==> config.mk <==
export PLATFORM = ihp-sg13g2
export DESIGN_NAME = multi_zone_light_ctrl
export DESIGN_NICKNAME = d
export VERILOG_FILES = /design/src/rtl/light_pkg.sv /design/src/rtl/light_zone.sv /design/src/rtl/multi_zone_light_ctrl.sv
export SDC_FILE = /design/constraint.sdc
export NUM_CORES = 1
export LEC_CHECK = 0
export ABC_AREA = 1
export BUFFER_PORTS_ARGS = -buffer_cell sg13g2_buf_1
export CORE_ASPECT_RATIO = 1.25
export CORE_UTILIZATION = 54
export CTS_BUF_LIST = sg13g2_buf_16
export DETAILED_ROUTE_END_ITERATION = 6
export PLACE_DENSITY_LB_ADDON = 0.15
export SLEW_MARGIN = 20
export SYNTH_ARGS = -nofsm -noshare
export SYNTH_HDL_FRONTEND = slang
export SYNTH_SLANG_ARGS = --single-unit
==> constraint.sdc <==
create_clock -name CLK -period 2.3 [get_ports CLK]
set_input_delay 0.115 -clock CLK [delete_from_list [all_inputs] [get_ports CLK]]
set_output_delay 0.115 -clock CLK [all_outputs]
set_load 0.01 [all_outputs]
==> src/rtl/light_pkg.sv <==
// Shared types and default timing for the multi-zone lighting controller.
package light_pkg;

    typedef enum logic [1:0] {
        AUTO_IDLE  = 2'd0,
        AUTO_ON    = 2'd1,
        MANUAL_OFF = 2'd2,
        MANUAL_ON  = 2'd3
    } zone_state_t;

    typedef enum logic [1:0] {
        EVT_NONE  = 2'd0,
        EVT_SHORT = 2'd1,
        EVT_LONG  = 2'd2
    } press_evt_t;

    localparam int DEF_SYNC_STAGES      = 2;
    localparam int DEF_DEBOUNCE_CYCLES  = 300;
    localparam int DEF_MODE_HOLD_CYCLES = 5000;
    localparam int DEF_AUTO_HOLD_CYCLES = 30000;

    // Lamp is driven in both "on" states.
    function automatic logic lamp_of(zone_state_t s);
        return (s == AUTO_ON) || (s == MANUAL_ON);
    endfunction

    // Manual mode covers both MANUAL_* states.
    function automatic logic manual_of(zone_state_t s);
        return (s == MANUAL_OFF) || (s == MANUAL_ON);
    endfunction

endpackage

==> src/rtl/light_zone.sv <==
// One lighting zone: input synchronisers, button debounce, short/long press
// classifier, mode/lamp FSM and automatic-mode hold timer.
module light_zone
    import light_pkg::*;
#(
    parameter int SYNC_STAGES      = DEF_SYNC_STAGES,
    parameter int DEBOUNCE_CYCLES  = DEF_DEBOUNCE_CYCLES,
    parameter int MODE_HOLD_CYCLES = DEF_MODE_HOLD_CYCLES,
    parameter int AUTO_HOLD_CYCLES = DEF_AUTO_HOLD_CYCLES
) (
    input  logic clk_i,
    input  logic rst_ni,
    input  logic btn_i,       // raw, asynchronous
    input  logic pir_i,       // raw, asynchronous
    input  logic daylight_i,  // already synchronised
    input  logic all_off_i,   // synchronous single-cycle
    output logic lamp_o,
    output logic mode_o
);

    localparam int DBW = $clog2(DEBOUNCE_CYCLES + 1);
    localparam int PW  = $clog2(MODE_HOLD_CYCLES + 1);
    localparam int TW  = $clog2(AUTO_HOLD_CYCLES + 1);

    logic [SYNC_STAGES-1:0] btn_sync_q, btn_sync_d;
    logic [SYNC_STAGES-1:0] pir_sync_q, pir_sync_d;
    logic                   db_q, db_d, db_prev_q;
    logic [DBW-1:0]         db_cnt_q, db_cnt_d;
    logic [PW-1:0]          press_cnt_q, press_cnt_d;
    press_evt_t             evt_q, evt_d;
    zone_state_t            state_q, state_d;
    logic [TW-1:0]          timer_q, timer_d;
    logic                   lamp_q, mode_q;

    logic btn_s, pir_s;
    assign btn_s = btn_sync_q[SYNC_STAGES-1];
    assign pir_s = pir_sync_q[SYNC_STAGES-1];

    // Synchroniser shift and debounce: level follows input only after a full stable run.
    always_comb begin
        btn_sync_d = {btn_sync_q[SYNC_STAGES-2:0], btn_i};
        pir_sync_d = {pir_sync_q[SYNC_STAGES-2:0], pir_i};
        db_d       = db_q;
        db_cnt_d   = '0;
        if (btn_s != db_q) begin
            if (db_cnt_q == DBW'(DEBOUNCE_CYCLES - 1)) db_d = btn_s;
            else                                       db_cnt_d = db_cnt_q + DBW'(1);
        end
    end

    // Press classifier: LONG once the hold count is hit, SHORT on release if not consumed.
    // A saturated counter marks the press as consumed until the button is released.
    always_comb begin
        press_cnt_d = press_cnt_q;
        evt_d       = EVT_NONE;
        if (db_q) begin
            if (press_cnt_q != PW'(MODE_HOLD_CYCLES)) press_cnt_d = press_cnt_q + PW'(1);
            if (press_cnt_q == PW'(MODE_HOLD_CYCLES - 1)) evt_d = EVT_LONG;
        end else begin
            press_cnt_d = '0;
            if (db_prev_q && (press_cnt_q != PW'(MODE_HOLD_CYCLES))) evt_d = EVT_SHORT;
        end
    end

    // Zone FSM and hold timer; ALL_OFF wins over any same-cycle event.
    always_comb begin
        state_d = state_q;
        timer_d = timer_q;
        if (all_off_i) begin
            if (manual_of(state_q)) begin
                state_d = MANUAL_OFF;
            end else begin
                state_d = AUTO_IDLE;
                timer_d = '0;
            end
        end else begin
            unique case (state_q)
                AUTO_IDLE: begin
                    if (evt_q == EVT_LONG) begin
                        state_d = MANUAL_OFF;
                    end else if (pir_s && !daylight_i) begin
                        state_d = AUTO_ON;
                        timer_d = TW'(AUTO_HOLD_CYCLES);
                    end
                end
                AUTO_ON: begin
                    if (evt_q == EVT_LONG) begin
                        state_d = MANUAL_OFF;
                        timer_d = '0;
                    end else if (pir_s) begin
                        timer_d = TW'(AUTO_HOLD_CYCLES);
                    end else if (timer_q <= TW'(1)) begin
                        state_d = AUTO_IDLE;
                        timer_d = '0;
                    end else begin
                        timer_d = timer_q - TW'(1);
                    end
                end
                MANUAL_OFF: begin
                    if (evt_q == EVT_SHORT)     state_d = MANUAL_ON;
                    else if (evt_q == EVT_LONG) state_d = AUTO_IDLE;
                end
                MANUAL_ON: begin
                    if (evt_q == EVT_SHORT) begin
                        state_d = MANUAL_OFF;
                    end else if (evt_q == EVT_LONG) begin
                        state_d = AUTO_IDLE;
                        timer_d = '0;
                    end
                end
                default: state_d = AUTO_IDLE;
            endcase
        end
    end

    // State, counters and registered outputs.
    always_ff @(posedge clk_i or negedge rst_ni) begin
        if (!rst_ni) begin
            btn_sync_q  <= '0;
            pir_sync_q  <= '0;
            db_q        <= 1'b0;
            db_prev_q   <= 1'b0;
            db_cnt_q    <= '0;
            press_cnt_q <= '0;
            evt_q       <= EVT_NONE;
            state_q     <= AUTO_IDLE;
            timer_q     <= '0;
            lamp_q      <= 1'b0;
            mode_q      <= 1'b0;
        end else begin
            btn_sync_q  <= btn_sync_d;
            pir_sync_q  <= pir_sync_d;
            db_q        <= db_d;
            db_prev_q   <= db_q;
            db_cnt_q    <= db_cnt_d;
            press_cnt_q <= press_cnt_d;
            evt_q       <= evt_d;
            state_q     <= state_d;
            timer_q     <= timer_d;
            lamp_q      <= lamp_of(state_d);
            mode_q      <= manual_of(state_d);
        end
    end

    assign lamp_o = lamp_q;
    assign mode_o = mode_q;

endmodule

==> src/rtl/multi_zone_light_ctrl.sv <==
// Multi-zone lighting controller: shared DAYLIGHT synchroniser, ALL_OFF fan-out,
// and one independent light_zone per lamp.
module multi_zone_light_ctrl
    import light_pkg::*;
#(
    parameter int N_ZONES          = 2,
    parameter int SYNC_STAGES      = DEF_SYNC_STAGES,
    parameter int DEBOUNCE_CYCLES  = DEF_DEBOUNCE_CYCLES,
    parameter int MODE_HOLD_CYCLES = DEF_MODE_HOLD_CYCLES,
    parameter int AUTO_HOLD_CYCLES = DEF_AUTO_HOLD_CYCLES
) (
    input  logic               CLK,
    input  logic               RESET,
    input  logic [N_ZONES-1:0] PUSH_BUTTON,
    input  logic [N_ZONES-1:0] INFRAVERMELHO,
    input  logic               DAYLIGHT,
    input  logic               ALL_OFF,
    output logic [N_ZONES-1:0] LAMPADA,
    output logic [N_ZONES-1:0] MODO
);

    logic [SYNC_STAGES-1:0] dl_sync_q;

    // DAYLIGHT synchroniser shared by all zones.
    always_ff @(posedge CLK or negedge RESET) begin
        if (!RESET) dl_sync_q <= '0;
        else        dl_sync_q <= {dl_sync_q[SYNC_STAGES-2:0], DAYLIGHT};
    end

    for (genvar gi = 0; gi < N_ZONES; gi++) begin : g_zone
        light_zone #(
            .SYNC_STAGES     (SYNC_STAGES),
            .DEBOUNCE_CYCLES (DEBOUNCE_CYCLES),
            .MODE_HOLD_CYCLES(MODE_HOLD_CYCLES),
            .AUTO_HOLD_CYCLES(AUTO_HOLD_CYCLES)
        ) u_zone (
            .clk_i     (CLK),
            .rst_ni    (RESET),
            .btn_i     (PUSH_BUTTON[gi]),
            .pir_i     (INFRAVERMELHO[gi]),
            .daylight_i(dl_sync_q[SYNC_STAGES-1]),
            .all_off_i (ALL_OFF),
            .lamp_o    (LAMPADA[gi]),
            .mode_o    (MODO[gi])
        );
    end

endmodule

==> summary.txt, run 1 <==
Place
  • HPWL Detailed: 8790 um
  • Placer Congestion: 0.460
  • Worst slack at placement: 1080 ps
  • IO buf count: 11

Detailed routing
  • Antenna viol nets, final: 0
  • WL final: 11700 um
  • Iter 0 DRT Violations: 173
  • Drt first pass iters: 4
  • Vias per cell: 6.07
  • DR vias: 3523
  • DRC errors left: 0
  • DR WL/cell: 20.2 um

Die
  • Core ar.: 15100 sq um
  • Starting Density: 55.4%
  • # rows: 36
  • Die width: 146 um
  • Die height: 174 um
  • Ports: 12
  • TAP cells: 0
  • Die area: 25500 sq um

Clock tree
  • Setup Fix Bufs, Post-CTS: 0
  • Longest Clk Path Bufs: 2
  • Clk Latency, worst-skew pair: 210 ps
  • Clock tree root buffer cell: buf_16
  • CTS Sinks: 96
  • CTS Buf Count: 17
  • PostCTS Resize Cnt: 0
  • H-tree depth: 4
  • Post-CTS Hold Fix Bufs: 5
  • TritonCTS clock tree: built
  • Clock transition at path regs: 20 ps

Timing
  • Final Hold Fails: 0
  • RSZ-0062 raised after global routing: no
  • Final period utilization: 53.7%
  • TNS Setup: 0 ps
  • Max-slew headroom: 86.9%
  • Max-fanout violation count: 1
  • Count of pins over their slew limit: 0
  • Fin worst setup slack: 1060 ps
  • Skew final: 6.39 ps
  • Final min period: 1240 ps
  • Fmax: 0.809 GHz
  • Final setup viols: 0
  • Measured slew at the worst slew-check pin: 328 ps

Worst hold path
  • Hold Crit Class: register to register

Layout
  • Fin nets: 590
  • Most frequent cells in the layout: dfrbpq_1 (96), nor2_1 (89), inv_1 (75)
  • Final core occ: 61.9%
  • # diodes: 0
  • Most common cell after layout, fill and taps aside: dfrbpq_1
  • Layout area overhead: 11.7%
  • Fraction of layout cells with a size suffix above 1: 7.59%

Outcome
  • Failing checks: max-fanout violations
  • Status: finished, violations left

Setup path
  • WP data required: 2370 ps
  • Crit Path Class: register to register
  • CP Cell Sequence: nor2_1 -> nand3_1 -> nor3_2 -> nand2_1 -> nand2_1 -> nand3_1 -> nand2_1 -> a21oi_1
  • Delay of the slowest cell on the worst path: 240 ps
  • Max Fanout on Critical Path: 5
  • Critical path arrival: 1310 ps
  • Crit path max-delay family: simple AND/OR/NAND/NOR gates
  • Crit end category: register
  • Cell mode on critical path: nand2_1
  • CP bufs+invs: 0
  • Critical Path Start Type: register
  • CP max stage cell: nand3_1
  • FF-to-FF setup slack: 1060 ps

Synthesis
  • Synth Warn #: 1
  • Post-synthesis cell type count: 29
  • Cells after synthesis: 539
  • Cell area after synthesis: 8360 sq um
  • Register area share after synthesis: 56.3%
  • Syn Area/Cell: 15.5 sq um
  • Syn nets: 547
  • Yosys reg bits: 96

Power and ir drop
  • Lkg Pwr: 415 nW
  • PD cells: 446 nW/um^2
  • Worst vdd ir: 0.00440 V

GRT
  • Total congestion overflow: 0
  • Initial antenna violation count: 0
  • Global-route wire length before repair: 20400 um
  • Pin count of the biggest net entering global routing: 17
  • Gr usage total: 6.71%
  • Vias in the first global route: 3521

Flow run
  • Max_cap viols: 0
==> report_power, final <==
group          switching, W  internal, W
registers         0.0000387      0.00235
clock network      0.000467      0.00107
logic              0.000157    0.0000864
==> path summary, 6_finish.rpt <==
| check | depth (start not counted) | from | end |
|---|---|---|---|
| worst max-delay path | 8 | g_zone[0].u_zone.timer_q[0] | g_zone[0].u_zone.timer_q[13] |
| worst min-delay path | 0 | dl_sync_q[0] | dl_sync_q[1] |
| worst max register to register | 8 | g_zone[0].u_zone.timer_q[0] | g_zone[0].u_zone.timer_q[13] |
| worst min register to register | 0 | dl_sync_q[0] | dl_sync_q[1] |
| max in group asynchronous | 4 | RESET | g_zone[0].u_zone.press_cnt_q[5] |
| min in group asynchronous | 1 | RESET | g_zone[1].u_zone.db_cnt_q[0] |
==> routing by layer <==
layer	vias up	routed length (um)	GRT usage [%]
Metal1	1895	-	-
Metal2	1531	6540	18.1
Metal5	-	0	0
Metal3	97	4730	9.70
Metal4	0	438	0.0716
==> cell usage after synthesis <==
cell | n | area [sq um]
a21o_1 | 3 | 38.1
a21oi_1 | 28 | 254
a21oi_2 | 1 | 14.5
a22oi_1 | 1 | 10.8
and2_1 | 5 | 45.4
buf_1 | 9 | 65.3
buf_2 | 1 | 9.07
buf_4 | 2 | 29.0
dfrbpq_1 | 96 | 4700
inv_1 | 75 | 408
inv_4 | 1 | 10.9
mux2_1 | 2 | 36.3
nand2_1 | 66 | 479
nand2_2 | 6 | 65.3
nand2b_1 | 6 | 54.4
nand2b_2 | 2 | 29.0
nand3_1 | 30 | 272
nand3b_1 | 4 | 50.8
nand4_1 | 7 | 76.2
nor2_1 | 89 | 646
nor2_2 | 3 | 32.7
nor2b_1 | 7 | 63.5
nor2b_2 | 9 | 114
nor3_1 | 40 | 363
nor3_2 | 4 | 65.3
nor4_1 | 7 | 76.2
o21ai_1 | 30 | 272
xnor2_1 | 2 | 29.0
xor2_1 | 3 | 43.5
==> sequential cells by signal, indices dropped and copies added, names as in the netlist <==
register,count
dl_sync_q,2
g_zone.u_zone.btn_sync_q,4
g_zone.u_zone.db_cnt_q,18
g_zone.u_zone.db_prev_q,2
g_zone.u_zone.db_q,2
g_zone.u_zone.evt_q,4
g_zone.u_zone.lamp_o,1
g_zone.u_zone.mode_o,2
g_zone.u_zone.pir_sync_q,4
g_zone.u_zone.press_cnt_q,26
g_zone.u_zone.state_q,1
g_zone.u_zone.timer_q,30
==> area by class of cell <==
type                            count  area, sq um
Clock buffer                       17          771
Inverter                           76          419
Sequential cell                    96         4700
Timing Repair Buffer               36          308
Multi-Input combinational cell    355         3130
Fill cell                         743         5760
==> through the flow <==
step	area, sq um	power, W	hold WS (ps)	cells
after floorplan	8360	0.00257	147	539
after global placement	8480	0.00263	185	558
after detailed placement	8480	0.00264	186	558
after CTS	9330	0.00419	183	580
after global routing	9330	0.00430	196	580
final	9330	0.00416	193	580
==> worst register-to-register path: stages (launching register included) <==
cell	delay (ps)
dfrbpq_1	200
nor2_1	130
nand3_1	240
nor3_2	190
nand2_1	110
nand2_1	60
nand3_1	70
nand2_1	50
a21oi_1	60
==> logic make-up after synthesis <==
logic type | share of synthesized area (%)
compound gates | 7.06
xor+xnor | 0.868
buf+inv | 6.25
flops | 56.3
mux | 0.434
simple gates | 29.1
No activity file was read; power rests on OpenSTA's default activity.
==> run 2, diff against run 1 <==
clock period = 1.2 ns   (was 2.3 ns; I/O delays follow)
==> run 2 against run 1 <==
Net effect: total power grew 93%; maximum frequency grew 3.7%; the flow still finishes with violations (max-fanout violations); die area is the same; via count grew 2.3%; sequential power grew 92%; utilization grew 2.2 points; combinational power grew 110%; largest power group unchanged.
==> summary.txt, run 2 (synthesized netlist as in run 1, its figures left out) <==
Setup path
  • R2r endpoint: g_zone[1].u_zone.press_cnt_q[12]
  • Max Fanout on Critical Path: 4 (-1)
  • FF-to-FF Start: g_zone[1].u_zone.press_cnt_q[2]
  • Delay of the slowest cell on the worst path: 190 ps (-50 ps)
  • CP bufs+invs: 0 (unchanged)
  • Critical Path Start Type: register
  • WP data required: 1290 ps (-1080 ps)
  • Critical path arrival: 1290 ps (-20 ps)
  • FF-to-FF setup slack: 8 ps (-1060 ps)
  • CP Cell Sequence: nand3_1 -> nor2_2 -> nand2_2 -> nor3_2 -> nand2_2 -> nor2b_2 -> nand2_2 -> nand2b_2 -> nor2b_2
  • CP max stage cell: dfrbpq_2
  • Cell mode on critical path: nand2_2
  • Crit end category: register
  • Crit Path Class: register to register
  • R2R depth: 9 (+1)
  • Crit path max-delay family: simple AND/OR/NAND/NOR gates

Clock tree
  • CTS Buf Count: 17 (unchanged)
  • Clock transition at path regs: 20 ps (about the same)
  • CTS Sinks: 96 (unchanged)
  • Clk Latency, worst-skew pair: 220 ps (about the same)
  • H-tree depth: 4 (unchanged)
  • Clock tree root buffer cell: buf_16
  • Longest Clk Path Bufs: 2 (unchanged)
  • TritonCTS clock tree: built

Die
  • Core ar.: 15100 sq um (unchanged)
  • Die area: 25500 sq um (unchanged)
  • Die height: 174 um (unchanged)
  • Ports: 12 (unchanged)
  • TAP cells: 0 (unchanged)
  • # rows: 36 (unchanged)
  • Die width: 146 um (unchanged)
  • Starting Density: 55.4% (unchanged)

Layout
  • Most frequent cells in the layout: dfrbpq_1 (89), nor2_1 (80), inv_1 (73)
  • Fraction of layout cells with a size suffix above 1: 11.4% (+3.8 points)
  • Fin nets: 625 (+5.9%)
  • Largest regs: g_zone.u_zone.timer_q x30, g_zone.u_zone.press_cnt_q x26, g_zone.u_zone.db_cnt_q x18
  • Layout Cells excl Fill: 615 (+6.0%)
  • Max reg flops: 30 (unchanged)
  • Layout area overhead: 15.6%
  • # diodes: 0 (unchanged)
  • Filler cell count: 743 (unchanged)
  • Register name with the most flops: g_zone.u_zone.timer_q
  • Most common cell after layout, fill and taps aside: dfrbpq_1

GRT
  • Gr usage total: 6.68% (-0.035 points)
  • Initial antenna violation count: 0 (unchanged)
  • Pin count of the biggest net entering global routing: 17 (unchanged)
  • Global-route wire length before repair: 20200 um (-1.0%)
  • Total congestion overflow: 0 (unchanged)
  • Vias in the first global route: 3455 (-1.9%)

Detailed routing
  • DR WL/cell: 19.7 um (-2.2%)
  • Metal2 WL: 7160 um (+9.4%)
  • WL Metal3: 4810 um (+1.8%)
  • DR WL Metal4: 164 um (-63%)
  • DRC errors left: 0 (unchanged)
  • Drt first pass iters: 5 (+1)
  • Antenna viol nets, final: 0 (unchanged)
  • Vias per cell: 5.86 (-3.5%)
  • WL final: 12100 um (+3.7%)
  • DR vias: 3605 (+2.3%)
  • Iter 0 DRT Violations: 141 (-18%)

Timing
  • Max-slew headroom: 90.3% (+3.4 points)
  • Count of pins over their slew limit: 0 (unchanged)
  • Measured slew at the worst slew-check pin: 244 ps (-84.0 ps)
  • Final setup viols: 0 (unchanged)
  • Final min period: 1190 ps (-44.0 ps)
  • Final Hold Fails: 0 (unchanged)
  • Max-fanout violation count: 1 (unchanged)
  • Skew final: 10.1 ps (+3.68 ps)
  • Final period utilization: 99.3% (+46 points)
  • Fmax: 0.839 GHz (+3.7%)
  • RSZ-0062 raised after global routing: yes

Place
  • IO buf count: 11 (unchanged)
  • Placed insts: 573 (+2.7%)
  • HPWL Detailed: 8760 um (-0.32%)
  • Placer Congestion: 0.463 (+0.52%)

Power and ir drop
  • Power consumption: 0.00803 W (+93%)
  • Worst vdd ir: 0.00697 V (+59%)
  • Lkg Pwr: 398 nW (-4.1%)
  • PD cells: 832 nW/um^2 (+86%)

Outcome
  • Status: finished, violations left
  • Failing checks: max-fanout violations

Worst hold path
  • Hold path endpoint: g_zone[1].u_zone.state_q[0]
  • Hold depth: 2 (+2)
  • Hold Crit Class: primary input to register
  • Worst hold start: ALL_OFF

Flow run
  • Max_cap viols: 0 (unchanged)
run 2: changes by cell type in the layout (fill, tap and decap cells not counted), moves of 2 or more:
cell      previous run  this run
inv_1               75        73
buf_2                1         5
nand2_1             66        64
buf_1               30        61
inv_2                0         2
nor2_2               3        12
dfrbpq_1            96        89
nor2_1              89        80
dfrbpq_2             0         7
nand2_2              6         8
run 2: repair_timing:
item / 4_1_cts / 5_1_grt
hold buffers: 5 / 0
setup buffers: 0 / 20
endpoints found under the setup margin: 0 / 31
endpoints found under the hold margin: 5 / 0
gates resized for setup: 0 / 23
run 2: power by group:
| part | internal, W | switching [W] |
|---|---|---|
| Combinational | 0.000203 | 0.000315 |
| Sequential | 0.00450 | 0.0000810 |
| Clock | 0.00204 | 0.000893 |
| Total | 0.00675 | 0.00129 |
run 2: final cells by class:
class | count | area [sq um] | area share [%]
sequential | 96 | 4720 | 48.8
multi-input combinational | 355 | 3180 | 32.9
clock buffer | 17 | 771 | 7.98
timing repair buffer | 71 | 570 | 5.90
inverter | 76 | 423 | 4.38
run 2: worst max-delay path by stage:
stage	endpoint	startpoint	slack [ps]	depth (start not counted)
finish	g_zone[1].u_zone.press_cnt_q[12]	g_zone[1].u_zone.press_cnt_q[2]	8	9
global route	g_zone[1].u_zone.press_cnt_q[12]	g_zone[1].u_zone.press_cnt_q[2]	-110	9
global placement	g_zone[0].u_zone.timer_q[8]	g_zone[0].u_zone.timer_q[0]	110	8
detailed placement	g_zone[1].u_zone.press_cnt_q[12]	g_zone[1].u_zone.press_cnt_q[0]	50	9
floorplan	g_zone[1].u_zone.press_cnt_q[12]	g_zone[1].u_zone.press_cnt_q[0]	160	9
CTS	g_zone[0].u_zone.timer_q[8]	g_zone[0].u_zone.timer_q[0]	10	8
run 2: stage by stage:
stage                     setup TNS [ps]  setup WS [ps]  cell area (sq um)  util [%]  hold WS, ps
final                                  0           8.39               9660      64.0          141
after global routing                -312           -109               9660      64.0          121
after CTS                              0           11.7               9450      62.6          129
after detailed placement               0           47.7               8590      57.0          144
after global placement                 0            107               8590      57.0          145
after floorplan                        0            159               8360         -         92.2
run 2: layer usage:
layer	GRT usage (%)	up-vias	part of all wire [%]
Metal1	-	1972	-
Metal2	18.2	1595	59
Metal3	9.51	38	40
Metal4	0.0358	0	1.4
Metal5	0	-	0
==> run 3, diff against run 2 <==
PLACE_DENSITY = 0.74   (was unset)
PLACE_DENSITY_LB_ADDON = unset   (was 0.15)
==> run 3 against run 2 <==
Net effect: the run still ends with max-fanout violations unresolved; die area unchanged; global-route usage is essentially flat; design area grew 0.54%; first-iteration DRC count increased by 110%; combinational power increased by 2%; critical path depth is 1 higher; register-to-register slack better by 30 ps; setup slack better by 29 ps; utilization grew 0.35 points; critical path type unchanged; largest cell class unchanged.
==> summary.txt, run 3 (synthesized netlist as in run 1, its figures left out) <==
Setup path
  • WP data required: 1270 ps (-20 ps)
  • Delay of the slowest cell on the worst path: 190 ps (about the same)
  • CP bufs+invs: 6 (+6)
  • CP max stage cell: dfrbpq_2
  • Crit Path Class: register to register
  • CP Cell Sequence: nand3_1 -> nor2_2 -> buf_1 -> buf_1 -> buf_1 -> buf_1 -> buf_1 -> buf_1 -> nor2_1 -> nor3_1
  • Cell mode on critical path: buf_1
  • Max Fanout on Critical Path: 3 (-1)
  • Critical path arrival: 1240 ps (-50 ps)
  • FF-to-FF setup slack: 40 ps (+30 ps)
  • Crit end category: register
  • Crit path max-delay family: buffers and inverters
  • Critical Path Start Type: register

Timing
  • Fmax: 0.860 GHz (+2.5%)
  • Final Hold Fails: 0 (unchanged)
  • Measured slew at the worst slew-check pin: 293 ps (+49.1 ps)
  • Max-slew headroom: 88.3% (-2.0 points)
  • Final min period: 1160 ps (-28.6 ps)
  • RSZ-0062 raised after global routing: yes
  • Skew final: 13.9 ps (+3.83 ps)
  • Max-fanout violation count: 1 (unchanged)
  • Hold_ws: 141 ps (+0.742 ps)
  • Final period utilization: 96.9% (-2.4 points)
  • Final setup viols: 0 (unchanged)
  • Count of pins over their slew limit: 0 (unchanged)

Detailed routing
  • WL final: 12300 um (+1.2%)
  • Iter 0 DRT Violations: 291 (+110%)
  • DR WL/cell: 20.1 um (+1.8%)
  • Drt first pass iters: 4 (-1)
  • DRC errors left: 0 (unchanged)
  • DR WL Metal4: 580 um (+250%)
  • WL Metal3: 4780 um (-0.67%)
  • Antenna viol nets, final: 0 (unchanged)
  • Vias per cell: 6.12 (+4.5%)
  • Metal2 WL: 6920 um (-3.4%)
  • DR vias: 3741 (+3.8%)

Clock tree
  • TritonCTS clock tree: built
  • Clock transition at path regs: 20 ps (about the same)
  • CTS Sinks: 96 (unchanged)
  • Clk Latency, worst-skew pair: 220 ps (about the same)
  • Longest Clk Path Bufs: 2 (unchanged)
  • CTS Buf Count: 17 (unchanged)
  • H-tree depth: 4 (unchanged)
  • Clock tree root buffer cell: buf_16

Die
  • # rows: 36 (unchanged)
  • Die area: 25500 sq um (unchanged)
  • TAP cells: 0 (unchanged)
  • Die height: 174 um (unchanged)
  • Die width: 146 um (unchanged)
  • Core ar.: 15100 sq um (unchanged)
  • Ports: 12 (unchanged)
  • Starting Density: 55.4% (unchanged)

Power and ir drop
  • Internal power: 0.00675 W (about the same)
  • Power consumption: 0.00805 W (+0.22%)
  • Combinational power share: 6.5% (about the same)
  • Lkg Pwr: 400 nW (+0.44%)
  • PD cells: 829 nW/um^2 (-0.33%)
  • Worst vdd ir: 0.0107 V (+54%)
  • Reg power frac: 56.9% (about the same)
  • Switching portion of total power: 16.2% (+0.14 points)
  • Psw: 0.00130 W (+1.1%)
  • Part of the power in the clock network: 36.6% (about the same)

Layout
  • Fraction of layout cells with a size suffix above 1: 11.6% (+0.24 points)
  • Register name with the most flops: g_zone.u_zone.timer_q
  • Largest regs: g_zone.u_zone.timer_q x30, g_zone.u_zone.press_cnt_q x26, g_zone.u_zone.db_cnt_q x18
  • Layout area overhead: 16.2%
  • Fin nets: 621 (-0.64%)
  • Most common cell after layout, fill and taps aside: dfrbpq_1
  • # diodes: 0 (unchanged)
  • Max reg flops: 30 (unchanged)
  • Most frequent cells in the layout: dfrbpq_1 (92), nor2_1 (86), inv_1 (73)
  • Final core occ: 64.4% (+0.35 points)
  • Layout Cells excl Fill: 611 (-0.65%)

GRT
  • Pin count of the biggest net entering global routing: 17 (unchanged)
  • Initial antenna violation count: 0 (unchanged)
  • Total congestion overflow: 0 (unchanged)
  • Vias in the first global route: 3523 (+2.0%)
  • Global-route wire length before repair: 20300 um (+0.61%)
  • Gr usage total: 6.69% (+0.016 points)

Outcome
  • Failing checks: max-fanout violations
  • Status: finished, violations left

Place
  • IO buf count: 11 (unchanged)
  • HPWL Detailed: 8790 um (+0.31%)
  • Placed insts: 569 (-0.70%)
  • Placer Congestion: 0.471 (+1.7%)

Worst hold path
  • Hold Crit Class: primary input to register

Flow run
  • Max_cap viols: 0 (unchanged)
run 3: cell count changes in the layout (fill, tap and decap cells not counted), sizes merged:
cell  previous run  this run
buf             83        79
run 3: worst reg2reg max path, delay by kind of cell, from the launching register on:
family / cells / stage delay, ps
flops: 1 / 190
buf+inv: 6 / 470
simple gates: 4 / 370
run 3: area by class of cell:
| class | instances | area, sq um |
|---|---|---|
| repair buffers | 67 | 639 |
| inverters | 76 | 423 |
| multi-input cells | 355 | 3170 |
| clock buffers | 17 | 771 |
| fillers | 719 | 5370 |
| flip-flops and latches | 96 | 4710 |
run 3: stage by stage:
stage                     TNS (ps)  instance area, sq um  setup WS [ps]
final                            0                  9710           37.0
after global routing          -205                  9710          -88.3
after CTS                        0                  9520           31.4
after detailed placement         0                  8670           56.3
after global placement           0                  8670           72.7
after floorplan                  0                  8360            159
run 3: what timing repair did:
item	in CTS	in global routing
setup buffers	0	20
hold buffers	5	0
endpoints found under the setup margin	0	22
endpoints found under the hold margin	5	0
resized for setup	0	15
run 3: power groups by stage:
stage	logic, W	clock network (W)	registers (W)
final	0.000527	0.00294	0.00458
after global routing	0.000596	0.00311	0.00459
after CTS	0.000506	0.00300	0.00457
after detailed placement	0.000491	0	0.00461
after global placement	0.000475	0	0.00460
after floorplan	0.000334	0	0.00459
run 3: final timing paths:
path                       cells past startpoint                       startpoint                              end
min in group asynchronous                      1                            RESET     g_zone[1].u_zone.db_cnt_q[4]
max in group asynchronous                      3                            RESET                     dl_sync_q[1]
max                                           10  g_zone[1].u_zone.press_cnt_q[2]  g_zone[1].u_zone.press_cnt_q[6]
max reg2reg                                   10  g_zone[1].u_zone.press_cnt_q[2]  g_zone[1].u_zone.press_cnt_q[6]
min reg2reg                                    0                     dl_sync_q[0]                     dl_sync_q[1]
min                                            2                          ALL_OFF      g_zone[1].u_zone.state_q[0]
run 3: per-layer routing:
layer	share of wire, %	vias to the layer above	track usage, %
Metal3	39	118	9.35
Metal2	56	1657	18.4
Metal5	0	-	0
Metal1	-	1966	-
Metal4	4.7	0	0.125
